## config.mk

```make
export PLATFORM = asap7
export DESIGN_NAME = alu_ctrl_32
export DESIGN_NICKNAME = d
export VERILOG_FILES = /design/src/rtl/alu_ctrl_32.sv
export SDC_FILE = /design/constraint.sdc
export NUM_CORES = 1
export LEC_CHECK = 0
export ABC_AREA = 1
export ABC_CLOCK_PERIOD_IN_PS = 1150
export BUFFER_PORTS_ARGS = -buffer_cell BUFx2_ASAP7_75t_R
export CAP_MARGIN = 20
export CELL_PAD_IN_SITES_DETAIL_PLACEMENT = 1
export CELL_PAD_IN_SITES_GLOBAL_PLACEMENT = 1
export CORE_ASPECT_RATIO = 0.8
export CORE_MARGIN = 1
export CORE_UTILIZATION = 25
export CORNER = TC
export DETAILED_ROUTE_END_ITERATION = 10
export PLACE_DENSITY_LB_ADDON = 0.1
export REMOVE_ABC_BUFFERS = 1
export SETUP_SLACK_MARGIN = 5.0
export SKIP_CTS_REPAIR_TIMING = 1
export SLEW_MARGIN = 20
export SYNTH_ARGS = -nofsm -noshare
export SYNTH_HDL_FRONTEND = slang
export SYNTH_SLANG_ARGS = --single-unit
```

## constraint.sdc

```tcl
# times in ps, capacitances in fF
create_clock -name in_clk -period 1150 [get_ports in_clk]
set_input_delay 57.5 -clock in_clk [delete_from_list [all_inputs] [get_ports in_clk]]
set_output_delay 57.5 -clock in_clk [all_outputs]
set_load 2 [all_outputs]
```

## src/rtl/alu_ctrl_32.sv

```systemverilog
// rtl/alu_ctrl_32.sv - operation sequencer in front of the 32-bit combinational ALU
//
// Accepts one operation at a time, drives the ALU with latched operands and
// captures its 64-bit result. DIV is computed locally by a 32-iteration
// restoring divider. Each result is presented with a one-cycle out_valid pulse.
//
// Ports:
//   in_clk, in_reset_n           clock, asynchronous active-low reset
//   in_valid / out_ready         request handshake (in_a, in_b, in_opcode)
//   out_alu_a/b/opcode           latched operands to the ALU
//   in_alu_result                combinational ALU result
//   out_valid                    one-cycle pulse qualifying out_result / out_div_by_zero
//   out_result                   {HI,LO}; for DIV HI = remainder, LO = quotient
//   out_div_by_zero              DIV was issued with in_b == 0
//   out_busy                     controller is not idle

module alu_ctrl_32 #(
   parameter bit DIV_SIGNED = 1'b1
) (
   input  logic        in_clk,
   input  logic        in_reset_n,
   input  logic        in_valid,
   output logic        out_ready,
   input  logic [31:0] in_a,
   input  logic [31:0] in_b,
   input  logic [3:0]  in_opcode,
   output logic [31:0] out_alu_a,
   output logic [31:0] out_alu_b,
   output logic [3:0]  out_alu_opcode,
   input  logic [63:0] in_alu_result,
   output logic        out_valid,
   output logic [63:0] out_result,
   output logic        out_div_by_zero,
   output logic        out_busy
);

   localparam logic [2:0] ST_IDLE = 3'd0;
   localparam logic [2:0] ST_EXEC = 3'd1;
   localparam logic [2:0] ST_DIV  = 3'd2;
   localparam logic [2:0] ST_FIX  = 3'd3;
   localparam logic [2:0] ST_DONE = 3'd4;

   localparam logic [3:0] OP_DIV = 4'b1001;

   logic [2:0]  state_q, state_d;
   logic [4:0]  count_q, count_d;
   logic [31:0] a_q, a_d;
   logic [31:0] b_q, b_d;
   logic [3:0]  op_q, op_d;
   logic [31:0] rem_q, rem_d;
   logic [31:0] quo_q, quo_d;
   logic [31:0] dvs_q, dvs_d;
   logic [63:0] res_q, res_d;
   logic        valid_q, valid_d;
   logic        dbz_q, dbz_d;

   logic [32:0] sh_rem;
   logic [33:0] trial;
   logic        trial_ok;
   logic [31:0] q_fix;
   logic [31:0] r_fix;

   // Shifted partial remainder can reach 2*divisor-1, so it needs 33 bits.
   // The trial difference is non-negative only when both top bits are clear.
   always_comb begin
      sh_rem   = {rem_q, quo_q[31]};
      trial    = {1'b0, sh_rem} - {2'b00, dvs_q};
      trial_ok = (trial[33:32] == 2'b00);
   end

   // Sign correction; 0x80000000 / -1 wraps naturally to Q = 0x80000000, R = 0.
   always_comb begin
      q_fix = quo_q;
      r_fix = rem_q;
      if (DIV_SIGNED) begin
         if (a_q[31] ^ b_q[31]) q_fix = 32'd0 - quo_q;
         if (a_q[31])           r_fix = 32'd0 - rem_q;
      end
   end

   always_comb begin
      state_d = state_q;
      count_d = count_q;
      a_d     = a_q;
      b_d     = b_q;
      op_d    = op_q;
      rem_d   = rem_q;
      quo_d   = quo_q;
      dvs_d   = dvs_q;
      res_d   = res_q;
      valid_d = valid_q;
      dbz_d   = dbz_q;
      case (state_q)
         ST_IDLE: begin
            if (in_valid) begin
               a_d  = in_a;
               b_d  = in_b;
               op_d = in_opcode;
               if (in_opcode == OP_DIV && in_b != 32'd0) begin
                  state_d = ST_DIV;
                  count_d = 5'd0;
                  rem_d   = 32'd0;
                  quo_d   = (DIV_SIGNED && in_a[31]) ? 32'd0 - in_a : in_a;
                  dvs_d   = (DIV_SIGNED && in_b[31]) ? 32'd0 - in_b : in_b;
               end else begin
                  state_d = ST_EXEC;
               end
            end
         end
         ST_EXEC: begin
            // Only a zero divisor reaches EXEC with the DIV opcode.
            if (op_q == OP_DIV) begin
               res_d = {a_q, 32'hFFFF_FFFF};
               dbz_d = 1'b1;
            end else begin
               res_d = in_alu_result;
            end
            valid_d = 1'b1;
            state_d = ST_DONE;
         end
         ST_DIV: begin
            rem_d   = trial_ok ? trial[31:0] : sh_rem[31:0];
            quo_d   = {quo_q[30:0], trial_ok};
            count_d = count_q + 5'd1;
            if (count_q == 5'd31) state_d = ST_FIX;
         end
         ST_FIX: begin
            res_d   = {r_fix, q_fix};
            valid_d = 1'b1;
            state_d = ST_DONE;
         end
         ST_DONE: begin
            valid_d = 1'b0;
            dbz_d   = 1'b0;
            state_d = ST_IDLE;
         end
         default: state_d = ST_IDLE;
      endcase
   end

   always_ff @(posedge in_clk or negedge in_reset_n) begin
      if (!in_reset_n) begin
         state_q <= ST_IDLE;
         count_q <= 5'd0;
         a_q     <= 32'd0;
         b_q     <= 32'd0;
         op_q    <= 4'd0;
         rem_q   <= 32'd0;
         quo_q   <= 32'd0;
         dvs_q   <= 32'd0;
         res_q   <= 64'd0;
         valid_q <= 1'b0;
         dbz_q   <= 1'b0;
      end else begin
         state_q <= state_d;
         count_q <= count_d;
         a_q     <= a_d;
         b_q     <= b_d;
         op_q    <= op_d;
         rem_q   <= rem_d;
         quo_q   <= quo_d;
         dvs_q   <= dvs_d;
         res_q   <= res_d;
         valid_q <= valid_d;
         dbz_q   <= dbz_d;
      end
   end

   assign out_ready       = (state_q == ST_IDLE) && in_reset_n;
   assign out_busy        = (state_q != ST_IDLE);
   assign out_alu_a       = a_q;
   assign out_alu_b       = b_q;
   assign out_alu_opcode  = op_q;
   assign out_valid       = valid_q;
   assign out_result      = res_q;
   assign out_div_by_zero = dbz_q;

endmodule

```

Yosys cells after proc, flatten, opt, wreduce, memory -nomap -nowiden
Index checks and enable logic that the tools add are counted.
{"block": "word_totals", "wordCells": 68, "out_inout_bits": 136, "inputBits": 135, "ff_bits": 238}
{"block": "classes", "add_sub_neg": 6, "muxes": 23, "bitwise_logic": 1, "reduce_logical": 16, "n_eq_ne": 11}
{"op": "$mux 32", "count": 9}
{"op": "$pmux 32 s2", "count": 2}
{"op": "$pmux 64 s2", "count": 1}
{"op": "$sub 1x32->32 const A", "count": 4}
{"op": "$mux 64", "count": 1}
{"op": "$sub 33x32->34", "count": 1}
{"op": "$reduce_bool 32->1", "count": 1}
{"op": "$mux 5", "count": 2}
{"op": "$pmux 5 s2", "count": 1}
{"op": "$pmux 3 s3", "count": 1}
{"op": "$eq 4x4->1 const B", "count": 2}
{"op": "$ne 2x2->1 const B", "count": 4}
{"op": "$reduce_bool 2->1", "count": 4}
{"op": "$eq 3x2->1 const B", "count": 2}
{"op": "$mux 3", "count": 2}
{"op": "$reduce_and 2->1", "count": 3}
{"op": "$reduce_and 3->1", "count": 2}
{"op": "$add 5x1->5 const B", "count": 1}
{"op": "$eq 5x5->1 const B", "count": 1}
{"op": "$pmux 1 s2", "count": 2}
{"op": "$eq 3x1->1 const B", "count": 1}
{"op": "$eq 3x3->1 const B", "count": 1}
{"op": "$logic_not 3->1", "count": 1}
{"op": "$reduce_bool 3->1", "count": 1}
{"op": "other kinds (6)", "count": 7}

Logic depth before layout (Yosys ltp)
Gate-level depths: netlist (run 1).
{"block": "depth", "word_depth": 5, "mapped_depth": 15, "ltp_nobuf": 13}

Worst setup path before layout (run 1)
OpenSTA, ideal clock, no wires.
{"block": "synth_path", "path_type": "flip-flop to flip-flop", "startpoint": "reg quo_q[31]", "endpoint": "reg rem_q[15]", "path_stages_with_launch": 15, "setup_time_ps": 25.0, "t_required_ps": 1125.0, "period_less_slack_ps": 422.1, "t_arrival_ps": 397.1, "path_slack_ps": 727.9, "n_path_buf": 1, "cell_sequence": "DFFASRHQNx1 -> INVx1 -> NOR2x1 -> FAx1 -> AND2x2 -> OAI21x1 -> OR2x2 -> AOI21x1 -> OAI21x1 -> AOI21x1 -> INVx3 -> NAND2x2 -> BUFx12f -> OAI21x1 -> OAI21x1"}
{"block": "synth_between", "elab_chain_cells": 4}
{"element": "start: declaration", "line_no": "51", "rtl": "logic [31:0] quo_q, quo_d;"}
{"element": "start signal: assignment", "line_no": "161", "rtl": "quo_q <= quo_d;"}
{"element": "$sub 33x32->34 (*)", "line_no": "67", "rtl": "trial = {1'b0, sh_rem} - {2'b00, dvs_q};"}
{"element": "$logic_not 2->1", "line_no": "68", "rtl": "trial_ok = (trial[33:32] == 2'b00);"}
{"element": "$mux 32 (*)", "line_no": "122", "rtl": "rem_d = trial_ok ? trial[31:0] : sh_rem[31:0];"}
{"element": "$pmux 32 s2 (*)", "line_no": "93", "rtl": "case (state_q)"}
{"element": "end signal: assignment", "line_no": "160", "rtl": "rem_q <= rem_d;"}
{"element": "end: declaration", "line_no": "50", "rtl": "logic [31:0] rem_q, rem_d;"}
Mark *: on every way between the ends. The rest lies on a longest branch, timed or not.
A chain may end at the register's enable or synchronous reset.

Final worst setup path (run 1)
{"block": "layout_path", "startpoint": "reg quo_q[31]", "endpoint": "reg rem_q[30]"}
Same word-level chain as after synthesis.

==> results.md, run 1 <==
- The worst register-to-register path has a setup slack of 590 ps.
- The share of cells above drive strength 1 is 26.9%.
- The post-route cell area is roughly 310 um2.
- The remaining routing DRC violations is 0.
- The core region is 0.00105 mm2.
- The minimum hold slack is 4.36 ps.
- Across the run, the number of max-cap violations was 0.
- The routability congestion estimate is 0.561.
- The post-synth design cell area is 265 um2.
- The routed via count is 20200.
- The number of cell rows is 107.
- Setup violations remaining at the end of the flow were counted as 0.
- From left edge to right edge, the die measures 38.4 um.
- The number of different library cells in the post-synthesis netlist is 46.
- The share of the cycle needed by the critical path after routing is 48.7%.
- The HPWL after detailed placement is 6240 um.
- Dividing total power by cell area gives a power density of ~6600 mW/mm2.
- The time the worst path needs with I/O delays and setup is 560 ps.
- The largest net degree at the start of global routing is 65.
- The number of top-level design ports is 271.
- Dividing the detail-routed via count by the number of cells gives 7.01.
- TritonCTS built the clock tree.
- The achievable frequency is 1.79 GHz.
- The signal arrival time at the worst endpoint is roughly 630 ps.
- Clock-pin slew was measured on the worst setup and hold paths at 18 ps.
- The final core utilization is slightly below 30%.
- DFFASRHQNx1_ASAP7_75t_R takes more of the synthesized area than any other cell.
- The leading cell type in the layout, fill and taps excluded is BUFx2_ASAP7_75t_R.
- The run finished with clean final reports.
- The headroom to the max-slew limit is 26.2%.
- The number of buffers inserted by port buffering is between 200 and 300.
- The worst setup path category is reg -> reg.
- The number of sinks driven by the clock tree is 238.
- Dividing the detail-routed wire length by the instance count gives 2.81 um.
- The number of antenna repair diodes is 0.
- At the later pin of the worst-skew pair, clock insertion delay measures 94 ps.
- The count of final hold-check violations came to 0.
- The number of global-route vias before repair is 18900.
- Leaving out fill and tap cells, the most frequent cells in the layout are BUFx2_ASAP7_75t_R (321), INVx1_ASAP7_75t_R (315), AO21x1_ASAP7_75t_R (263), DFFASRHQNx1_ASAP7_75t_R (238), TIEHIx1_ASAP7_75t_R (238).
- Setup repair after global routing left no endpoint under its margin.
- The total global routing overflow is 0.
- The clock skew is 9.98 ps.
- The slew at the pin closest to its max-slew limit is ~240 ps.
- Clock tree synthesis selected as its root buffer the cell BUFx8_ASAP7_75t_R.
- In this run the deepest clock path goes through 3 buffers.
- The maximum fanout count along the critical path is 16.
- A synthesized cell averages approximately 0.13 um2.
- The worst-case IR drop observed on VDD is between 1.5 and 2 mV.
- The path class of the lowest-slack min-delay path is in -> reg.
- The total number of yosys warnings is 1.
- The H-tree level count is 1.
- In the final timing run, aggregate negative setup slack is 0 ps.
- Before antenna repair, the detailed router went through 4 iterations.
- For this configuration, the core starts out at a cell density of 25.2%.
- The aggregate routed wire length is 8100 um.
- The critical path capture point type is a flop.
- The DRC marker count from the first detailed-route iteration is approximately 370.
- The floorplan step set the die height to 31.1 um.
- The post-detailed-placement cell area is just under 300 um2.
- Ranked by total cell area, the synthesized netlist is headed by DFFASRHQNx1_ASAP7_75t_R (34%), AO21x1_ASAP7_75t_R (8.7%), OAI21x1_ASAP7_75t_R (7.4%).
- The share of synthesized area in the top cell type comes to between 30% and 40%.
- In this run, CTS created clock tree buffers numbering 18.
- The final-stage net count is 2735.
- The worst setup path is launched from a flop.
- At the worst endpoint, the required time is between 1000 and 1500 ps.
- The max-slew violation count is 0.
- The global-route wire length before repair is between 10000 and 15000 um.
- Compared with the post-synthesis result, the final layout area differs by 16.2%.
- The number of antenna-violating nets in the routed design is 0.
- The flip-flop and latch count after synthesis is around 240.
- The total routing usage reported by global routing is 7.94%.
- The share of the Yosys chip area taken by registers is about a third.
- The number of instances in the synthesized netlist is 2103.
- In this run the static leakage power is between 0.2 and 0.25 uW.
- The die covers 0.00119 mm2.
==> state kept, by name (all words and copies together) (netlist names) <==
| register | cells |
|---|---|
| dvs_q | 32 |
| out_alu_b | 32 |
| rem_q | 32 |
| state_q | 3 |
| quo_q | 32 |
| out_result | 64 |
| out_valid | 1 |
| count_q | 5 |
| out_div_by_zero | 1 |
| out_alu_a | 32 |
| out_alu_opcode | 4 |
==> worst max-delay path, stage by stage (launching register included) <==
cell                     delay [ps]
DFFASRHQNx1_ASAP7_75t_R          71
INVx1_ASAP7_75t_R                39
NOR2x1_ASAP7_75t_R               32
FAx1_ASAP7_75t_R                 41
AND2x2_ASAP7_75t_R               30
OAI21x1_ASAP7_75t_R              15
OR2x2_ASAP7_75t_R                28
AOI21x1_ASAP7_75t_R              22
OAI21x1_ASAP7_75t_R              23
NAND2x1_ASAP7_75t_R              19
NOR2x1_ASAP7_75t_R               18
NOR2x1_ASAP7_75t_R               83
BUFx3_ASAP7_75t_R                66
NOR2x1_ASAP7_75t_R               25
OAI21x1_ASAP7_75t_R              14
==> logic make-up (layout without fill, tap and decap cells) <==
| family | after synthesis | in the layout | share of synthesized area, % |
|---|---|---|---|
| AOI/OAI and AO/OA | 628 | 628 | 25.4 |
| xor gates and xnor gates | 137 | 137 | 8.32 |
| adders and majority gates | 4 | 4 | 0.226 |
| buffers and inverters | 432 | 702 | 8.94 |
| DFF | 238 | 238 | 34.1 |
| other | 1 | 238 | 0.0165 |
| and+or+nand+nor | 663 | 663 | 23.0 |
==> worst paths after layout <==
check | start | end | depth (start not counted)
setup / recovery | quo_q[31]$_DFFE_PN0P_ | rem_q[30]$_DFFE_PN0P_ | 14
hold / removal | in_b[11] | out_alu_b[11]$_DFFE_PN0P_ | 3
setup reg to reg | quo_q[31]$_DFFE_PN0P_ | rem_q[30]$_DFFE_PN0P_ | 14
hold reg to reg | count_q[4]$_DFFE_PN0P_ | count_q[4]$_DFFE_PN0P_ | 1
max in group asynchronous | in_reset_n | out_alu_b[2]$_DFFE_PN0P_ | 4
min in group asynchronous | in_reset_n | out_result[27]$_DFFE_PN0P_ | 3
==> final cells by class <==
| type | count | area [um2] |
|---|---|---|
| Clock buffer | 28 | 6.71 |
| Clock inverter | 3 | 0.773 |
| Multi-Input combinational cell | 1432 | 151 |
| Sequential cell | 238 | 90.2 |
| Timing Repair Buffer | 344 | 26.3 |
| Inverter | 327 | 14.5 |
| Tap cell | 268 | 7.81 |
| Tie cell | 238 | 10.4 |
| Fill cell | 5890 | 742 |
==> cells in the mapped netlist (all sizes together) <==
cell / instances
AND2: 118
AND3: 117
AND4: 10
AND5: 1
AO21: 263
AO22: 30
AO221: 26
AOI21: 76
AOI22: 12
AOI221: 6
BUF: 105
DFFASRHQN: 238
FA: 1
INV: 327
MAJ: 3
NAND2: 155
NAND3: 19
NOR2: 195
NOR3: 5
OA21: 40
OA211: 2
OA22: 1
OAI21: 168
OAI22: 4
OR2: 9
OR3: 27
OR4: 6
OR5: 1
TIEHI: 1
XNOR2: 50
XOR2: 87
==> layer usage <==
metal | global-route usage, % | wire [um] | vias up
M7 | 0 | 0 | -
M6 | 0 | 0 | 0
M5 | 1.17 | 197 | 0
M4 | 1.61 | 389 | 174
M3 | 15.8 | 3770 | 710
M2 | 20.0 | 3740 | 11700
M1 | - | - | 7582
==> report_power, final <==
part | internal (uW) | switching, uW
clock | 122 | 102
combinational | 572 | 712
sequential | 407 | 104
==> through the flow <==
stage	power (uW)	setup slack [ps]	std cells
2_1_floorplan	1540	105	2235
6_report	2020	590	2878
3_3_place_gp	1800	560	2794
3_5_place_dp	1800	583	2796
4_1_cts	2030	584	2827
5_1_grt	2120	556	2878
Power figures use the tool's default switching activity.
==> run 2, diff against run 1 <==
Settings changed: ABC_CLOCK_PERIOD_IN_PS 1150 to 535.
Clock period 1150 ps to 535 ps, I/O delays scaled along.
==> results.md, run 2 (synthesized netlist as in run 1, its figures left out) <==
- The run finished with clean final reports.
- Cells with a size suffix above 1 make up 32.9% of the layout.
- The register with the most flip-flops in the layout has 64 of them.
- In the final design database the tool counted 2966 nets.
- The HPWL after detailed placement is between 6000 and 7000 um.
- The path class of the lowest-slack min-delay path is in -> reg.
- Leaving out fill and tap cells, the most frequent cells in the layout are BUFx2_ASAP7_75t_R (547), INVx1_ASAP7_75t_R (315), AO21x1_ASAP7_75t_R (263), DFFASRHQNx1_ASAP7_75t_R (238), TIEHIx1_ASAP7_75t_R (238).
- The effective utilization at floorplan is 25.2%.
- The number of buffers on the longest clock path is 3.
- The total routing usage reported by global routing is 7.76%.
- For this run the aggregate overflow at the end of global routing stands at 0.
- Dividing the final minimum period by the clock period gives 89.4%.
- The clock skew is around 11 ps.
- Sequential cells burn 24.9% of the power.
- The tree is rooted in a BUFx8_ASAP7_75t_R.
- The max-slew violation count is 0.
- The post-synthesis to final-layout area growth is 22.7%.
- Wires add up to between 8000 and 9000 um.
- Once placement completed, the tool counted placed cells totaling approximately 2800.
- The count of final hold-check violations is 0.
- The achievable frequency is between 2 and 2.5 GHz.
- Detailed routing placed a total of around 380 um of wire on M4.
- The number of cell rows is 107.
- The number of sinks driven by the clock tree is 238.
- The repair_antennas step left the layout with diodes totalling 0.
- The first global-routing pass estimated 11500 um of wire.
- In the detailed route, the total length drawn on M3 is between 3000 and 4000 um.
- The critical path capture point type is a flop.
- The standard cell core area is 0.00105 mm2.
- The register clock-pin slew on the reported worst setup and hold paths is 15 ps.
- Setup violations remaining at the end of the flow were counted as 0.
- The number of global-route vias before repair came to 18700.
- For this block, wires on M2 add up to 3840 um.
- For the pin with the worst max-slew slack, the measured transition is 230 ps.
- The time the worst path needs with I/O delays and setup is 479 ps.
- The number of violations of the max-capacitance limit is 0.
- The average wire per standard cell is 2.63 um.
- The tightest hold path in the finished design has a slack of roughly 4 ps.
- The die area is 0.00119 mm2.
- In this run, CTS created clock tree buffers numbering 18.
- The non-filler instance count after layout is 3110.
- roughly 270 I/O pins were placed.
- The largest net degree at the start of global routing is 72.
- Summing all placed instances gives a cell area of 297 um2.
- The internal power is between 2000 and 2500 uW.
- The H-tree level count is 1.
- The worst-skew pair later-pin latency is roughly 94 ps.
- Per report_power, the clock group accounts for a little under an eighth of the total.
- The routed via count is about 21000.
- The headroom to the max-slew limit is 28.3%.
- The signal arrival time at the worst endpoint is 549 ps.
- For this block, the initial DRC count from the detailed router was 341.
- The leading cell type in the layout, fill and taps excluded is BUFx2_ASAP7_75t_R.
- In the routed layout, each cell is associated on average with a via count of around 6.7.
- The TritonCTS clock tree is done.
- STA puts the critical path data required time at 605 ps.
- The worst setup path category is reg -> reg.
- The congestion estimate from routability-driven global placement came to 0.571.
- Input and output buffers added on the ports amount to 270.
- From bottom edge to top edge, the die measures 31.1 um.
- The final-layout fill cell count is 6106.
- The setup slack of the most critical reg-to-reg path is 56 ps.
- The combinational power share is 63.7%.
- The analysis attributes to net switching a power of 1970 uW.
- The post-route cell area is 325 um2.
- The reported leakage power is 0.226 uW.
- The remaining routing DRC violations is 0.
- For this design the ratio of total power to cell area is between 10000 and 15000 mW/mm2.
- The die is 38.4 um wide.
- The maximum fanout count along the critical path is 30.
- Of the total power, the share spent switching nets is 44.8%.
- The first detailed-routing pass ran for 4 iterations.
- The worst setup path is launched from a flop.
- Setup repair after global routing left no endpoint under its margin.
- The worst vdd rail ir drop is between 5 and 6 mV.
- The detail route stage leaves a number of antenna-violating nets equal to 0.
run 2: final timing paths:
path                                   startpoint                         end  cells after the start
max reg2reg                 quo_q[31]$_DFFE_PN0P_       rem_q[28]$_DFFE_PN0P_                     14
max in group asynchronous              in_reset_n  out_result[38]$_DFFE_PN0P_                      6
max                         quo_q[31]$_DFFE_PN0P_       rem_q[28]$_DFFE_PN0P_                     14
min in group asynchronous              in_reset_n       rem_q[31]$_DFFE_PN0P_                      5
min reg2reg                count_q[4]$_DFFE_PN0P_      count_q[4]$_DFFE_PN0P_                      1
min                                      in_valid   out_alu_b[31]$_DFFE_PN0P_                      4
run 2: area by class of cell:
| cell class | instances | area (um2) | area share [%] |
|---|---|---|---|
| clock buffers | 29 | 7.22 | 2.22 |
| clock inverters | 3 | 0.510 | 0.157 |
| inverters | 327 | 14.5 | 4.47 |
| multi-input cells | 1432 | 151 | 46.4 |
| flip-flops and latches | 238 | 90.2 | 27.8 |
| well taps | 268 | 7.81 | 2.41 |
| tie cells | 238 | 10.4 | 3.20 |
| repair buffers | 575 | 43.4 | 13.4 |
run 2: stage by stage:
| stage | setup TNS, ps | total power [uW] | utilization (%) | setup WS [ps] |
|---|---|---|---|---|
| global placement | 0 | 3870 | 28.2 | 67.0 |
| floorplan | -44068 | 3310 | - | -510 |
| detailed placement | 0 | 3890 | 28.3 | 58.6 |
| global route | 0 | 4620 | 30.9 | 36.9 |
| finish | 0 | 4400 | 30.9 | 56.4 |
| CTS | 0 | 4400 | 29.0 | 52.9 |
run 2: power by group through the flow:
| stage | combinational [uW] | clock [uW] | sequential, uW |
|---|---|---|---|
| final | 2800 | 498 | 1100 |
| after global routing | 2970 | 528 | 1120 |
| after CTS | 2790 | 512 | 1100 |
| after detailed placement | 2780 | 0 | 1110 |
| after global placement | 2760 | 0 | 1110 |
| after floorplan | 2240 | 0 | 1070 |
run 2: routing by layer:
metal  track usage, %  share of wire, %
M2               20.2                47
M3               15.0                46
M4               1.45               4.6
M5               1.19               2.4
M6                  0                 0
M7                  0                 0
run 2: critical path, stage by stage, from the launching register on:
cell                     delay, ps
DFFASRHQNx1_ASAP7_75t_R         69
INVx1_ASAP7_75t_R               22
NOR2x1_ASAP7_75t_R              21
FAx1_ASAP7_75t_R                40
AND2x2_ASAP7_75t_R              30
OAI21x1_ASAP7_75t_R             15
OR2x2_ASAP7_75t_R               28
AOI21x1_ASAP7_75t_R             23
OAI21x1_ASAP7_75t_R             24
NAND2x1_ASAP7_75t_R             19
NOR2x1_ASAP7_75t_R              18
NOR2x1_ASAP7_75t_R              13
BUFx3_ASAP7_75t_R               57
NOR2x1_ASAP7_75t_R              35
OAI21x1_ASAP7_75t_R             19
==> run 3, diff against run 2 <==
Settings changed: CAP_MARGIN 20 to not set, REMOVE_ABC_BUFFERS 1 to not set.
==> results.md, run 3 (synthesized netlist as in run 1, its figures left out) <==
- Power spread over the standard cell area amounts to about 14000 mW/mm2.
- The global-route wire length before repair is approximately 12000 um.
- The nature of the critical path startpoint is a flop.
- For the worst setup path, the data arrival time is 521 ps.
- Setup violations remaining at the end of the flow were counted as 0.
- Across all layers, the routed design uses 21400 vias.
- Adding up every negative setup slack in the final design gives 0 ps.
- The required time of the critical path is 600 ps.
- The detailed-routed wire length on M4 is 506 um.
- The analysis attributes to cell leakage a power of 0.224 uW.
- The total routing usage reported by global routing is 8.24%.
- The number of global-route vias before repair is 19100.
- The total iterations of the first detailed-routing run is 4.
- The time the worst path needs with I/O delays and setup is 456 ps.
- The worst-case setup slack after placement is 82.0 ps.
- The die is 38.4 um wide.
- The routability congestion estimate is 0.561.
- The register with the most flip-flops in the layout has 64 of them.
- The wire length on M3 is 3740 um.
- The net count of the finished layout is 2955.
- The wire length the detailed router placed on M2 is 4210 um.
- The count of final hold-check violations is 0.
- The leading cell type in the layout, fill and taps excluded is BUFx2_ASAP7_75t_R.
- The final critical path takes up 85.2% of the cycle.
- The number of violations of the max-capacitance limit is 0.
- The path class of the lowest-slack min-delay path is in -> reg.
- For the worst-skew pair, the clock arrives at the later sink with an insertion delay of 90 ps.
- The number of cell rows is around 110.
- The startpoint identified for the worst hold timing path is in_alu_result[4].
- The routed design has about 8600 um of wire.
- The die area is ~0.0012 mm2.
- The number of buffers on the longest clock path is 3.
- The worst register-to-register path has a setup slack of 79 ps.
- The number of antenna repair diodes is 0.
- The capturing point of the worst reg2reg path is rem_q[30]$_DFFE_PN0P_.
- The maximum fanout count along the critical path is 18.
- The max-slew violation count is 0.
- After clock tree synthesis, the clock-pin slew on the worst setup and hold paths is 21 ps.
- Setup repair after global routing left no endpoint under its margin.
- Entering global routing, the biggest net connects 120 pins.
- The critical path capture point type is a flop.
- The buffer cell driving the clock tree root is BUFx8_ASAP7_75t_R.
- The top cell types in the final layout, fill and taps aside, are BUFx2_ASAP7_75t_R (537), INVx1_ASAP7_75t_R (315), AO21x1_ASAP7_75t_R (263), DFFASRHQNx1_ASAP7_75t_R (238), TIEHIx1_ASAP7_75t_R (238).
- The critical register-to-register path startpoint is quo_q[31]$_DFFE_PN0P_.
- CTS built an H-tree with a depth of 1.
- The post-synthesis to final-layout area growth is 22.2%.
- By instance count, the cell type seen most on the critical path is OAI21x1_ASAP7_75t_R.
- For this run the aggregate overflow at the end of global routing stands at 0.
- The number of cells on the worst reg-to-reg path is 14.
- The core region is 0.00105 mm2.
- The slew at the pin closest to its max-slew limit is 230 ps.
- Traced cell by cell, the critical path runs through INVx1 > NOR2x1 > FAx1 > AND2x2 > OAI21x1 > OR2x2 > AOI21x1 > OAI21x1 > AOI21x1 > INVx3 > NAND2x2 > BUFx3 > OAI21x1 > OAI21x1.
- The worst hold path was traced through 4 stages.
- The worst hold endpoint is out_result[4]$_DFFE_PN0P_.
- The flow ran to the end, and the final reports show no timing, DRC or antenna violations.
- In this design, the stage delay of the slowest critical-path cell is 70 ps.
- In this run the vertical extent of the chip is 31.1 um.
- Dividing the detail-routed wire length by the instance count gives 2.79 um.
- In this run, CTS created clock tree buffers numbering 17.
- Clock skew on the completed layout was measured at 9.38 ps.
- The slowest stage of the critical path is the DFFASRHQNx1_ASAP7_75t_R cell.
- The remaining routing DRC violations is 0.
- The number of buffers inserted by port buffering is 270.
- After detailed routing, the number of vias per cell comes to 6.92.
- The number of sinks driven by the clock tree is 238.
- Of the cells placed in the final design, the portion with a size suffix greater than 1 is 32.6%.
- For this run, the top clock speed supported by timing is 2.19 GHz.
- The effective utilization at floorplan is 25.2%.
- The TritonCTS clock tree is done.
- The worst vdd rail ir drop is 3.74 mV.
- Across all setup checks in the final design, the least slack found is around 80 ps.
- The DRC marker count from the first detailed-route iteration is 361.
- The HPWL after detailed placement is about 6500 um.
- The critical path is of the reg -> reg type.
- The count of nets left with antenna violations once routing finished came out at 0.
- For this design the top-level I/O count stands at ~270.
- Measured against its own limit, the worst slew margin works out to 28.1%.
[run 3: cell types whose count changed in the layout (fill, tap and decap cells not counted)]
cell	delta
BUFx10_ASAP7_75t_R	-2
BUFx12f_ASAP7_75t_R	+1
BUFx16f_ASAP7_75t_R	-2
BUFx2_ASAP7_75t_R	-10
BUFx24_ASAP7_75t_R	+1
BUFx3_ASAP7_75t_R	+3
BUFx6f_ASAP7_75t_R	-4
CKINVDCx5p33_ASAP7_75t_R	-1
CKINVDCx6p67_ASAP7_75t_R	+1
INVx3_ASAP7_75t_R	-1
INVx4_ASAP7_75t_R	+1
[run 3: stage by stage]
step | hold WS [ps] | area, um2 | total power [uW] | util [%] | std cells
global route | -0.0580 | 324 | 4580 | 30.8 | 3097
floorplan | 5.59 | 275 | 3390 | - | 2340
detailed placement | 32.7 | 296 | 3900 | 28.2 | 2801
CTS | -72.2 | 303 | 4360 | 28.9 | 2830
global placement | 32.7 | 296 | 3890 | 28.2 | 2801
finish | 0.401 | 324 | 4370 | 30.8 | 3097
[run 3: layout make-up]
cell class / count / area (um2)
Fill cell: 6118 / 726
Multi-Input combinational cell: 1432 / 151
Tie cell: 238 / 10.4
Clock buffer: 26 / 6.11
Clock inverter: 3 / 0.554
Sequential cell: 238 / 90.2
Inverter: 327 / 14.5
Tap cell: 268 / 7.81
Timing Repair Buffer: 565 / 43.2
[run 3: critical path, delay by kind of cell (launching register included)]
family	cells	cell delay (ps)
adder cells (fa/ha/maj)	1	40
AND/OR/NAND/NOR	4	95
flip-flops	1	70
AO/OA/AOI/OAI	6	133
buffers and inverters	3	81
[run 3: metal layers]
metal	up-vias	GRT usage [%]	share of wire, %
M1	8020	-	-
M2	12500	22.1	49
M3	744	14.8	43
M4	162	2.31	5.9
M5	0	1.25	2.3
M6	0	0	0
M7	-	0	0
[run 3: worst max-delay path by stage]
stage | depth (start not counted) | slack (ps) | end | from
floorplan | 14 | 113 | rem_q[15]$_DFFE_PN0P_ | quo_q[31]$_DFFE_PN0P_
global placement | 14 | 89 | rem_q[31]$_DFFE_PN0P_ | quo_q[31]$_DFFE_PN0P_
detailed placement | 14 | 82 | rem_q[31]$_DFFE_PN0P_ | quo_q[31]$_DFFE_PN0P_
CTS | 14 | 86 | rem_q[26]$_DFFE_PN0P_ | quo_q[31]$_DFFE_PN0P_
global route | 14 | 60 | rem_q[31]$_DFFE_PN0P_ | quo_q[31]$_DFFE_PN0P_
finish | 14 | 79 | rem_q[30]$_DFFE_PN0P_ | quo_q[31]$_DFFE_PN0P_
[run 3: report_power, final]
group	switching (uW)	internal, uW
logic	1550	1270
clock network	212	238
registers	224	873
total	1980	2380
